===== config.mk =====
export PLATFORM = asap7
export DESIGN_NAME = lcd_controller
export DESIGN_NICKNAME = d
export VERILOG_FILES = /design/src/rtl/lcd_controller.sv
export SDC_FILE = /design/constraint.sdc
export NUM_CORES = 1
export LEC_CHECK = 0
export BUFFER_PORTS_ARGS = -buffer_cell BUFx2_ASAP7_75t_R
export CAP_MARGIN = 20
export CORE_ASPECT_RATIO = 1.75
export CORE_UTILIZATION = 50
export CORNER = TC
export DETAILED_ROUTE_END_ITERATION = 10
export PLACE_DENSITY = 0.76
export SKIP_CTS_REPAIR_TIMING = 1
export SLEW_MARGIN = 20
export SYNTH_ARGS = -nofsm -noshare
export SYNTH_HDL_FRONTEND = slang
export SYNTH_SLANG_ARGS = --single-unit

===== constraint.sdc =====
# times in ps, capacitances in fF
create_clock -name i_clk -period 306 [get_ports i_clk]
set_input_delay 45.9 -clock i_clk [delete_from_list [all_inputs] [get_ports i_clk]]
set_output_delay 45.9 -clock i_clk [all_outputs]
set_load 1 [all_outputs]

===== src/rtl/lcd_controller.sv =====
// ============================================================================
//  Module      : lcd_controller
//  Description : HD44780 character-LCD write sequencer (setup/EN/hold/execute).
//                Define LCD_INIT_SEQ_EN to add the power-up init sequence.
//  Revision    : 1.0 - initial release
// ============================================================================
`default_nettype none

module lcd_controller #(
    parameter int unsigned SETUP_CYC      = 2,
    parameter int unsigned EN_HIGH_CYC    = 12,
    parameter int unsigned HOLD_CYC       = 2,
    parameter int unsigned EXEC_CYC       = 2500,
    parameter int unsigned CLEAR_EXEC_CYC = 82000,
    parameter int unsigned INIT_WAIT_CYC  = 750000
) (
    input  logic       i_clk,
    input  logic       i_reset,
    input  logic       i_wr_vld,
    input  logic [8:0] i_wr_data,
    output logic       o_wr_rdy,
    output logic       o_busy,
    output logic [7:0] o_lcd_data,
    output logic       o_lcd_rs,
    output logic       o_lcd_rw,
    output logic       o_lcd_en,
    output logic       o_lcd_on,
    output logic       o_lcd_blon
);

    // A zero-length phase is treated as one cycle.
    localparam int unsigned c_setup_cyc = (SETUP_CYC      == 0) ? 1 : SETUP_CYC;
    localparam int unsigned c_en_cyc    = (EN_HIGH_CYC    == 0) ? 1 : EN_HIGH_CYC;
    localparam int unsigned c_hold_cyc  = (HOLD_CYC       == 0) ? 1 : HOLD_CYC;
    localparam int unsigned c_exec_cyc  = (EXEC_CYC       == 0) ? 1 : EXEC_CYC;
    localparam int unsigned c_clear_cyc = (CLEAR_EXEC_CYC == 0) ? 1 : CLEAR_EXEC_CYC;
    localparam int unsigned c_init_cyc  = (INIT_WAIT_CYC  == 0) ? 1 : INIT_WAIT_CYC;

    localparam int unsigned c_max_0   = (c_setup_cyc > c_en_cyc)   ? c_setup_cyc : c_en_cyc;
    localparam int unsigned c_max_1   = (c_hold_cyc  > c_exec_cyc) ? c_hold_cyc  : c_exec_cyc;
    localparam int unsigned c_max_2   = (c_clear_cyc > c_init_cyc) ? c_clear_cyc : c_init_cyc;
    localparam int unsigned c_max_3   = (c_max_0 > c_max_1) ? c_max_0 : c_max_1;
    localparam int unsigned c_max_cyc = (c_max_3 > c_max_2) ? c_max_3 : c_max_2;
    localparam int          c_cnt_w   = $clog2(c_max_cyc + 1);

    localparam logic [c_cnt_w-1:0] c_ld_setup = c_cnt_w'(c_setup_cyc);
    localparam logic [c_cnt_w-1:0] c_ld_en    = c_cnt_w'(c_en_cyc);
    localparam logic [c_cnt_w-1:0] c_ld_hold  = c_cnt_w'(c_hold_cyc);
    localparam logic [c_cnt_w-1:0] c_ld_exec  = c_cnt_w'(c_exec_cyc);
    localparam logic [c_cnt_w-1:0] c_ld_clear = c_cnt_w'(c_clear_cyc);
    localparam logic [c_cnt_w-1:0] c_ld_one   = c_cnt_w'(1);

    typedef enum logic [2:0] {
        IDLE      = 3'd0,
        SETUP     = 3'd1,
        PULSE     = 3'd2,
        HOLD      = 3'd3,
        EXEC      = 3'd4
`ifdef LCD_INIT_SEQ_EN
        ,
        INIT_WAIT = 3'd5,
        INIT_CMD  = 3'd6
`endif
    } state_t;

    state_t               state_q, state_d;
    logic [c_cnt_w-1:0]   cnt_q,   cnt_d;
    logic [7:0]           data_q,  data_d;
    logic                 rs_q,    rs_d;
    logic                 en_q,    en_d;
    logic                 rdy_q,   rdy_d;

    logic                 w_accept;
    logic                 w_done;
    logic                 w_clear_cmd;
    logic [c_cnt_w-1:0]   w_exec_ld;

`ifdef LCD_INIT_SEQ_EN
    logic [2:0]           idx_q, idx_d;
    logic [7:0]           w_rom_byte;
    logic [c_cnt_w-1:0]   w_wait_left;

    always_comb begin
        case (idx_q[1:0])
            2'd0:    w_rom_byte = 8'h38;
            2'd1:    w_rom_byte = 8'h0C;
            2'd2:    w_rom_byte = 8'h01;
            default: w_rom_byte = 8'h06;
        endcase
    end

    // The counter is cleared by reset, so a zero here means a fresh power-up wait.
    assign w_wait_left = (cnt_q == '0) ? c_cnt_w'(c_init_cyc) : cnt_q;
`endif

    assign w_accept    = i_wr_vld & rdy_q;
    assign w_done      = (cnt_q == c_ld_one);
    assign w_clear_cmd = ~rs_q && (data_q[7:2] == 6'd0) && (data_q[1:0] != 2'd0);
    assign w_exec_ld   = w_clear_cmd ? c_ld_clear : c_ld_exec;

    always_comb begin
        state_d = state_q;
        cnt_d   = cnt_q;
        data_d  = data_q;
        rs_d    = rs_q;
`ifdef LCD_INIT_SEQ_EN
        idx_d   = idx_q;
`endif
        case (state_q)
            IDLE: begin
                if (w_accept) begin
                    data_d  = i_wr_data[7:0];
                    rs_d    = i_wr_data[8];
                    state_d = SETUP;
                    cnt_d   = c_ld_setup;
                end
            end
            SETUP: begin
                if (w_done) begin
                    state_d = PULSE;
                    cnt_d   = c_ld_en;
                end else begin
                    cnt_d   = cnt_q - c_ld_one;
                end
            end
            PULSE: begin
                if (w_done) begin
                    state_d = HOLD;
                    cnt_d   = c_ld_hold;
                end else begin
                    cnt_d   = cnt_q - c_ld_one;
                end
            end
            HOLD: begin
                if (w_done) begin
                    state_d = EXEC;
                    cnt_d   = w_exec_ld;
                end else begin
                    cnt_d   = cnt_q - c_ld_one;
                end
            end
            EXEC: begin
                if (w_done) begin
`ifdef LCD_INIT_SEQ_EN
                    state_d = (idx_q < 3'd4) ? INIT_CMD : IDLE;
`else
                    state_d = IDLE;
`endif
                    cnt_d   = '0;
                end else begin
                    cnt_d   = cnt_q - c_ld_one;
                end
            end
`ifdef LCD_INIT_SEQ_EN
            INIT_WAIT: begin
                if (w_wait_left == c_ld_one) begin
                    state_d = INIT_CMD;
                    cnt_d   = '0;
                end else begin
                    cnt_d   = w_wait_left - c_ld_one;
                end
            end
            INIT_CMD: begin
                data_d  = w_rom_byte;
                rs_d    = 1'b0;
                idx_d   = idx_q + 3'd1;
                state_d = SETUP;
                cnt_d   = c_ld_setup;
            end
`endif
            default: begin
                state_d = IDLE;
                cnt_d   = '0;
            end
        endcase
    end

    assign en_d  = (state_d == PULSE);
    assign rdy_d = (state_d == IDLE);

    always_ff @(posedge i_clk) begin
        if (i_reset) begin
`ifdef LCD_INIT_SEQ_EN
            state_q <= INIT_WAIT;
            rdy_q   <= 1'b0;
            idx_q   <= 3'd0;
`else
            state_q <= IDLE;
            rdy_q   <= 1'b1;
`endif
            cnt_q   <= '0;
            data_q  <= 8'h00;
            rs_q    <= 1'b0;
            en_q    <= 1'b0;
        end else begin
            state_q <= state_d;
            rdy_q   <= rdy_d;
`ifdef LCD_INIT_SEQ_EN
            idx_q   <= idx_d;
`endif
            cnt_q   <= cnt_d;
            data_q  <= data_d;
            rs_q    <= rs_d;
            en_q    <= en_d;
        end
    end

    assign o_wr_rdy   = rdy_q;
    assign o_busy     = ~rdy_q;
    assign o_lcd_data = data_q;
    assign o_lcd_rs   = rs_q;
    assign o_lcd_en   = en_q;
    assign o_lcd_rw   = 1'b0;
    assign o_lcd_on   = 1'b1;
    assign o_lcd_blon = 1'b1;

endmodule

`default_nettype wire


==> results of run 1 <==
-- through the flow --
stage	std cells	setup slack [ps]
floorplan	237	32.8
CTS	337	5.47
global route	337	8.84
global placement	329	14.0
finish	337	15.0
detailed placement	329	9.70
-- metal layers --
| layer | routed length, um | share of wire, % | up-vias |
|---|---|---|---|
| M1 | - | - | 896 |
| M2 | 188 | 33 | 1147 |
| M3 | 332 | 58 | 102 |
| M4 | 36 | 6.3 | 24 |
| M5 | 17 | 3.0 | 0 |
| M6 | 0 | 0 | 0 |
| M7 | 0 | 0 | - |
-- sequential cells by signal, summed over array words and instances, names as in the netlist --
signal,count
state_q,3
o_lcd_rs,1
o_lcd_data,8
cnt_q,20
o_lcd_en,1
o_wr_rdy,1
-- cells by family (layout without fill, tap and decap cells) --
kind of cell | Yosys count | in the layout | synth area share [%]
XOR/XNOR | 10 | 10 | 5.36
flip-flops | 34 | 34 | 32.6
other | 2 | 3 | 0.287
buffers and inverters | 42 | 68 | 8.62
AO/OA/AOI/OAI | 55 | 55 | 22.7
AND/OR/NAND/NOR | 93 | 93 | 30.5
-- path summary, 6_finish.rpt --
path,startpoint,to,slack [ps],cells past startpoint
worst min-delay path,i_reset,cnt_q[14],26,3
worst max-delay path,cnt_q[4],cnt_q[18],15,5
worst max register to register,cnt_q[4],cnt_q[18],15,5
worst min register to register,cnt_q[18],cnt_q[18],70,2
-- cell usage in the layout (no fill, tap or decap), types with 4 or more instances in the layout --
cell,instances
AO221x1,6
OR2x2,10
XNOR2x2,8
DFFHQNx1,34
AND4x2,4
OR3x1,8
INVx1,24
OR4x1,4
OA211x2,15
OAI21x1,6
BUFx2,28
AND2x2,12
BUFx3,12
NAND2x1,9
OA21x2,12
AOI21x1,6
AND3x1,16
OR5x1,5
AND4x1,14
-- final cells by class --
cell class / instances / area, um^2 / area share, %
timing repair buffer: 35 / 2.73 / 7.74
sequential: 34 / 9.91 / 28.2
multi-input combinational: 158 / 17.8 / 50.7
clock inverter: 1 / 0.0729 / 0.207
tie: 3 / 0.131 / 0.373
tap: 74 / 2.16 / 6.13
inverter: 25 / 1.12 / 3.19
clock buffer: 7 / 1.24 / 3.52
-- worst max-delay path: cells and delay by family, from the launching register on --
kind / cells / cell delay, ps
AND/OR/NAND/NOR: 4 / 180
XOR/XNOR: 1 / 24
flip-flops: 1 / 75
-- report_power, final --
part	internal [mW]	switching, mW
logic	0.203	0.219
registers	0.189	0.0339
clock network	0.0826	0.0494
==> reports/results.ini, run 1 <==
[global_routing]
busiest_layer = M3
use_m4_pct = 2.61
grt_overflow = 0
use_m2_pct = 13.8
grtUsagem3_pct = 18.5
grt_pass1_vias = 2153
grt_usage_pct = 7.75
grt_pass1_wl_um = 946
grt_max_degree = 13

[power_and_ir_drop]
fin_total_pwr_mw = 0.777
ir_worst_vdd_v = 0.0103
p_leak_nw = 30.7
p_per_area_mw_per_mm2 = 22100

[drt]
vias = 2169
route.detailed.drc = 0
via_per_inst = 6.44
drtIter0Drc = 62
post_drt_wl_per_cell_um = 1.70
drt_pass1_iterations = 4
wirelength_um = 574
ant_nets = 0

[yosys]
yosys-top-cells-count = DFFHQNx1 (34), INVx1 (24), AND3x1 (16)
ys_async_sr_fraction_pct = 0
synthTopCellsByArea = DFFHQNx1 (33%), OA211x2 (5.7%), AND4x1 (5.0%)
yosys.area.top_type = DFFHQNx1
avgSynthCellArea_um2 = 0.129
synth_top_area_share_pct = 32.6
yosys.cell_count.top_type = DFFHQNx1
ys_warn_count = 1
syn_inst = 236
ys_ff_latch = 34
yosysSeqAreaShare_pct = 32.6
synth_flop_cell = DFFHQNx1
synth_area_um2 = 30.5
ys_types = 36

[critical_path]
path_class = reg -> reg
cp.required_ps = 349
critPathMostFrequentCell = AND4x2
worstPathCellList = AND4x2, AND4x2, AND5x2, XNOR2x1, AND2x4
critPathSlowestCell = DFFHQNx1
critPathMaxStageDelay_ps = 75
cp-start-kind = register
cp_data_arrival_time_ps = 334
setup.worst_path.end_class = register
cp_max_fo = 7

[cts]
clkLatencyLatePin_ps = 54
cts_sinks = 34
path_clk_slew_ps = 37
cts.path.max_buffers = 2
cts_tree = done
cts_buffers = 5
cts_htree_levels = 2
root_buffer = BUFx2

[finish]
fillers = 317
final_area_um2 = 35.2
drive_above_1_share_pct = 43.3
syn_to_final_growth_pct = 15.6
num_antenna_cells = 0
final_util_pct = 60.4
nNetsFinal = 274

[timing]
rsz0062_at_grt = no
layout_worst_path_cycle_share_pct = 95.1
fin_crit_ps = 291
max_freq_mhz = 3440
fin_tns_setup_ps = 0
hold_viol_final = 0
finalSetupViolations = 0
clock_skew_ps = 5.58
relSlewSlack_pct = 75.3
tightest_slew_ps = 79.2
hold_ws_ps = 26.4
drv_slew = 0

[die]
start_util_pct = 52.3
fp-row-count = 37
die-area_um2 = 97.3
die_w_um = 7.90
core_um2 = 58.3
pin_count = 27
die-height_um = 12.3

[status]
status = completed

[placed_design]
hpwl_um = 458
port_buffers = 23
gp_congestion = 0.549
place_area_um2 = 33.9

[job]
cap_viol_max_count = 0

[worst_hold_path]
hp-class = in -> reg

Note: power is estimated with default switching activity, not from simulation.
==> inputs of run 2 (changes only) <==
- ABC_AREA: not set -> 1
- BUFFER_PORTS_ARGS: -buffer_cell BUFx2_ASAP7_75t_R -> -buffer_cell BUFx4_ASAP7_75t_R
==> run 2 against run 1 <==
  * Critical path type unchanged
  * Highest routed layer unchanged
  * Clock power down 13%
  * Non-clock buffer count down 4
  * Critical endpoint is now cnt_q[19]
  * Combinational power down 23%
  * First-iteration DRC count down 45%
==> reports/results.ini, run 2 <==
[die]
die-height_um = 12.3  ; about the same
pin_count = 27  ; unchanged
die-area_um2 = 97.3  ; about the same
fp-row-count = 37  ; unchanged
die_w_um = 7.90  ; about the same
start_util_pct = 52.3  ; about the same
core_um2 = 58.3  ; unchanged

[critical_path]
cp_data_arrival_time_ps = 331  ; -2 ps
setup.worst_path.end_class = register
cp.required_ps = 345  ; -3 ps
cp-start-kind = register
path_class = reg -> reg
cp_max_fo = 7  ; unchanged

[power_and_ir_drop]
fin_total_pwr_mw = 0.640  ; -18%
ir_worst_vdd_v = 0.00943  ; -8.7%
p_per_area_mw_per_mm2 = 17800  ; -19%
p_leak_nw = 31.6  ; +3.2%

[cts]
cts.path.max_buffers = 2  ; unchanged
root_buffer = BUFx2
cts_tree = done
cts_sinks = 34  ; unchanged
cts_htree_levels = 2  ; unchanged
clkLatencyLatePin_ps = 53  ; about the same
cts_buffers = 5  ; unchanged
path_clk_slew_ps = 35  ; -2 ps

[yosys]
avgSynthCellArea_um2 = 0.117  ; -9.6%
synth_flop_cell = DFFHQNx1
synth_area_um2 = 30.4  ; about the same
ys_warn_count = 1  ; unchanged
ys_ff_latch = 34  ; unchanged
synthTopCellsByArea = DFFHQNx1 (33%), OA21x2 (9.4%), NAND2x1 (8.0%)
ys_async_sr_fraction_pct = 0  ; unchanged
yosysSeqAreaShare_pct = 32.6  ; about the same
ys_types = 26  ; -28%
synth_top_area_share_pct = 32.6  ; about the same
syn_inst = 261  ; +11%
yosys.area.top_type = DFFHQNx1
yosys-top-cells-count = DFFHQNx1 (34), INVx1 (30), NAND2x1 (28), OA21x2 (28), NOR2x1 (26)
yosys.cell_count.top_type = DFFHQNx1

[placed_design]
gp_congestion = 0.521  ; -5.1%
port_buffers = 23  ; unchanged
hpwl_um = 448  ; -2.2%

[drt]
drt_pass1_iterations = 3  ; -1
vias = 2096  ; -3.4%
post_drt_wl_per_cell_um = 1.48  ; -13%
ant_nets = 0  ; unchanged
drtIter0Drc = 34  ; -45%
via_per_inst = 5.74  ; -11%
wirelength_um = 541  ; -5.7%
route.detailed.drc = 0  ; unchanged

[timing]
fin_crit_ps = 292  ; +0.911 ps
drv_slew = 0  ; unchanged
fin_tns_setup_ps = 0  ; unchanged
clock_skew_ps = 4.84  ; -0.740 ps
layout_worst_path_cycle_share_pct = 95.4  ; +0.30 points
hold_viol_final = 0  ; unchanged
max_freq_mhz = 3430  ; -0.31%
rsz0062_at_grt = no
relSlewSlack_pct = 75.1  ; -0.11 points
finalSetupViolations = 0  ; unchanged
tightest_slew_ps = 79.5  ; +0.368 ps

[finish]
fillers = 346  ; +9.1%
mostFrequentLayoutCells = DFFHQNx1 (33), INVx1 (30), OA21x2 (28), NAND2x1 (28), NOR2x1 (26)
syn_to_final_growth_pct = 18.1
largest_reg_flops = 20  ; unchanged
final_common_cell = DFFHQNx1
drive_above_1_share_pct = 34.7  ; -8.6 points
top_register = cnt_q
num_antenna_cells = 0  ; unchanged
nNetsFinal = 302  ; +10%

[global_routing]
grt_pass1_wl_um = 921  ; -2.6%
grt_overflow = 0  ; unchanged
grt_usage_pct = 7.50  ; -0.25 points
grt_pass1_vias = 2162  ; +0.42%
grt_max_degree = 17  ; +4

[worst_hold_path]
hp-class = in -> reg

[status]
status = completed

[job]
cap_viol_max_count = 0  ; unchanged

-- run 2: cell count changes in the layout (fill, tap and decap cells not counted), moves of 6 or more --
cell / change
AND3x1: -6
AOI21x1: +13
NAND2x1: +19
OR2x2: -9
NOR2x1: +24
BUFx4: +23
OA21x2: +16
XNOR2x2: -8
BUFx2: -23
INVx1: +6
AO221x1: -6
OA211x2: -15
AND4x1: -12
AO21x1: +18
-- run 2: metrics by stage --
| stage | hold WS [ps] | cells | cell area [um^2] | setup WS, ps | utilization (%) |
|---|---|---|---|---|---|
| after global placement | 73.6 | 357 | 34.8 | 16.3 | 59.8 |
| final | 17.3 | 365 | 36.0 | 14.0 | 61.7 |
| after detailed placement | 73.5 | 357 | 34.8 | 12.8 | 59.8 |
| after floorplan | 56.7 | 262 | 30.5 | 38.1 | - |
| after global routing | 13.0 | 365 | 36.0 | 2.62 | 61.7 |
| after CTS | 16.4 | 365 | 35.9 | 9.35 | 61.7 |
-- run 2: critical path, cell delays in order (launching register included) --
cell	delay, ps
DFFHQNx1	71
NAND2x1	27
NOR2x1	28
AND3x1	34
NAND2x2	22
NAND2x2	19
AOI21x1	37
INVx2	22
AOI21x1	16
-- run 2: kinds of logic after synthesis --
logic type | Yosys count | synth area share, %
compound gates | 78 | 26.7
xor+xnor | 2 | 1.05
buf+inv | 48 | 8.91
flops | 34 | 32.6
other cells | 2 | 0.287
simple gates | 97 | 30.5
-- run 2: metal layers --
| layer | wire length, um | up-vias | GRT usage, % | share of wire [%] |
|---|---|---|---|---|
| M1 | - | 889 | - | - |
| M2 | 177 | 1139 | 12.9 | 33 |
| M3 | 317 | 56 | 18.0 | 59 |
| M4 | 37 | 12 | 3.27 | 6.8 |
| M5 | 9 | 0 | 1.84 | 1.7 |
| M6 | 0 | 0 | 0 | 0 |
| M7 | 0 | - | 0 | 0 |
-- run 2: worst paths after layout --
check          startpoint       endpoint  slack [ps]  depth (start not counted)
max reg2reg      cnt_q[5]      cnt_q[19]          14                          8
max              cnt_q[5]      cnt_q[19]          14                          8
min reg2reg      cnt_q[6]       cnt_q[6]          71                          2
min          i_wr_data[4]  o_lcd_data[4]          17                          2
-- run 2: where the power goes --
| group | total [mW] | switching (mW) | internal, mW |
|---|---|---|---|
| Sequential | 0.201 | 0.0255 | 0.176 |
| Clock | 0.115 | 0.0465 | 0.0685 |
| Combinational | 0.324 | 0.186 | 0.138 |
-- run 2: layout make-up --
type / count / area [um^2] / share of cell area (%)
inverters: 38 / 1.84 / 5.11
clock buffers: 8 / 1.12 / 3.12
tie cells: 3 / 0.131 / 0.365
repair buffers: 31 / 3.05 / 8.48
flip-flops and latches: 34 / 9.93 / 27.6
multi-input cells: 177 / 17.7 / 49.3
well taps: 74 / 2.16 / 6.00
==> inputs of run 3 (changes only) <==
- clock period: 306 -> 290 ps (I/O delays scaled with it)
==> run 3 against run 2 <==
  * Maximum frequency up 5.6%
  * Count of clock-buffer cells in the layout unchanged
  * Setup slack worse by 0.43 ps
  * Sequential power up 5%
  * Die area unchanged
  * Final area about the same
  * Critical path type unchanged
  * Largest cell class unchanged
  * Largest power group unchanged
  * Highest routed layer unchanged
==> reports/results.ini, run 3 (synthesis results as in run 2) <==
[timing]
relSlewSlack_pct = 74.7  ; -0.45 points
tightest_slew_ps = 81.0  ; +1.42 ps
hold_viol_final = 0  ; unchanged
max_freq_mhz = 3620  ; +5.6%
clock_skew_ps = 4.86  ; +0.0145 ps
finalSetupViolations = 0  ; unchanged
fin_crit_ps = 276  ; -15.6 ps
final.setup.worst_slack_ps = 13.6  ; -0.431 ps
layout_worst_path_cycle_share_pct = 95.3  ; -0.10 points
rsz0062_at_grt = no
fin_tns_setup_ps = 0  ; unchanged
drv_slew = 0  ; unchanged

[cts]
cts_htree_levels = 2  ; unchanged
cts_tree = done
cts.path.max_buffers = 2  ; unchanged
path_clk_slew_ps = 32  ; -3 ps
clkLatencyLatePin_ps = 52  ; about the same
root_buffer = BUFx2
cts_buffers = 5  ; unchanged
cts_sinks = 34  ; unchanged

[critical_path]
path_class = reg -> reg
reg2regPathDepth = 8  ; unchanged
cp_data_arrival_time_ps = 315  ; -17 ps
cp_max_fo = 7  ; unchanged
ff2ff_setup_slack_ps = 14  ; about the same
r2r_start = state_q[0]
setup.worst_path.end_class = register
r2r_end = cnt_q[10]
cp.required_ps = 328  ; -17 ps
cp-start-kind = register

[placed_design]
port_buffers = 23  ; unchanged
dp_slack_ps = 7.42  ; -5.42 ps
hpwl_um = 467  ; +4.2%
gp_congestion = 0.567  ; +8.9%

[status]
status = completed

[global_routing]
grt_pass1_vias = 2111  ; -2.4%
grt_usage_pct = 7.72  ; +0.22 points
grt_max_degree = 17  ; unchanged
grt_pass1_wl_um = 922  ; +0.11%
grt_overflow = 0  ; unchanged

[worst_hold_path]
hp-class = in -> reg
hold_start = i_wr_data[2]
hold_depth = 2  ; unchanged
holdPathEnd = o_lcd_data[2]

[drt]
ant_nets = 0  ; unchanged
route.m4.wl_um = 39  ; +5.4%
via_per_inst = 5.57  ; -2.9%
wl_m2_um = 168  ; -5.1%
m3_length_um = 323  ; +1.9%
top_layer = M5
drtIter0Drc = 39  ; +15%
vias = 2057  ; -1.9%
post_drt_wl_per_cell_um = 1.49  ; +0.56%
wirelength_um = 550  ; +1.7%
drt_pass1_iterations = 3  ; unchanged
route.detailed.drc = 0  ; unchanged

[die]
core_um2 = 58.3  ; unchanged
fp-row-count = 37  ; unchanged
start_util_pct = 52.3  ; unchanged
pin_count = 27  ; unchanged
die-height_um = 12.3  ; unchanged
die-area_um2 = 97.3  ; unchanged
die_w_um = 7.90  ; unchanged

[finish]
num_antenna_cells = 0  ; unchanged
mostFrequentLayoutCells = DFFHQNx1 (33), INVx1 (30), OA21x2 (28), NAND2x1 (28), NOR2x1 (26)
syn_to_final_growth_pct = 18.1  ; about the same
nNetsFinal = 306  ; +1.3%
drive_above_1_share_pct = 35.6  ; +0.89 points
final_common_cell = DFFHQNx1
top_register = cnt_q
fillers = 350  ; +1.2%
largest_reg_flops = 20  ; unchanged

[power_and_ir_drop]
ir_worst_vdd_v = 0.00859  ; -8.9%
p_per_area_mw_per_mm2 = 18100  ; +1.8%
p_leak_nw = 31.6  ; -0.23%

[job]
cap_viol_max_count = 0  ; unchanged

run 3: cell types whose count changed in the layout (fill, tap and decap cells not counted), sizes merged:
cell	before	now
BUF	39	43
run 3: stage by stage:
stage / power, mW / cell area [um^2] / util [%] / std cells / hold WS (ps)
final: 0.652 / 35.9 / 61.7 / 369 / 16.5
after floorplan: 0.507 / 30.5 / - / 262 / 54.3
after global routing: 0.676 / 35.9 / 61.7 / 369 / 10.8
after global placement: 0.566 / 35.0 / 60.1 / 359 / 72.2
after CTS: 0.651 / 35.8 / 61.4 / 367 / 14.6
after detailed placement: 0.568 / 35.0 / 60.1 / 359 / 72.6
run 3: critical path: stages (launching register included):
cell and delay, ps:
DFFHQNx1 79, INVx2 19, OA21x2 29, OA21x2 35
INVx3 17, NAND2x2 11, AOI21x1 33, INVx2 22
AOI21x1 16
run 3: metal layers:
metal,vias to the layer above,GRT usage [%]
M3,66,18.2
M6,0,0
M1,897,-
M2,1079,12.4
M7,-,0
M5,0,2.87
M4,15,3.67
run 3: report_power, final:
part | switching (mW) | internal [mW] | total, mW
Sequential | 0.0261 | 0.186 | 0.212
Clock | 0.0456 | 0.0414 | 0.0870
Combinational | 0.202 | 0.151 | 0.353
run 3: layout make-up:
type | count | area (um^2) | area share (%)
multi-input cells | 177 | 17.7 | 49.3
clock buffers | 8 | 0.758 | 2.11
tie cells | 3 | 0.131 | 0.365
inverters | 38 | 1.84 | 5.11
repair buffers | 35 | 3.40 | 9.45
well taps | 74 | 2.16 | 6.00
flip-flops and latches | 34 | 9.93 | 27.6
run 3: how the worst max path moves through the flow:
stage / from / endpoint / slack, ps / cells past startpoint
2_1_floorplan: state_q[2] / cnt_q[10] / 22 / 8
3_3_place_gp: state_q[2] / cnt_q[19] / 7 / 8
3_5_place_dp: state_q[2] / cnt_q[19] / 7 / 8
4_1_cts: state_q[2] / cnt_q[19] / 4 / 8
5_1_grt: state_q[2] / cnt_q[19] / 2 / 8
6_report: state_q[0] / cnt_q[10] / 14 / 8
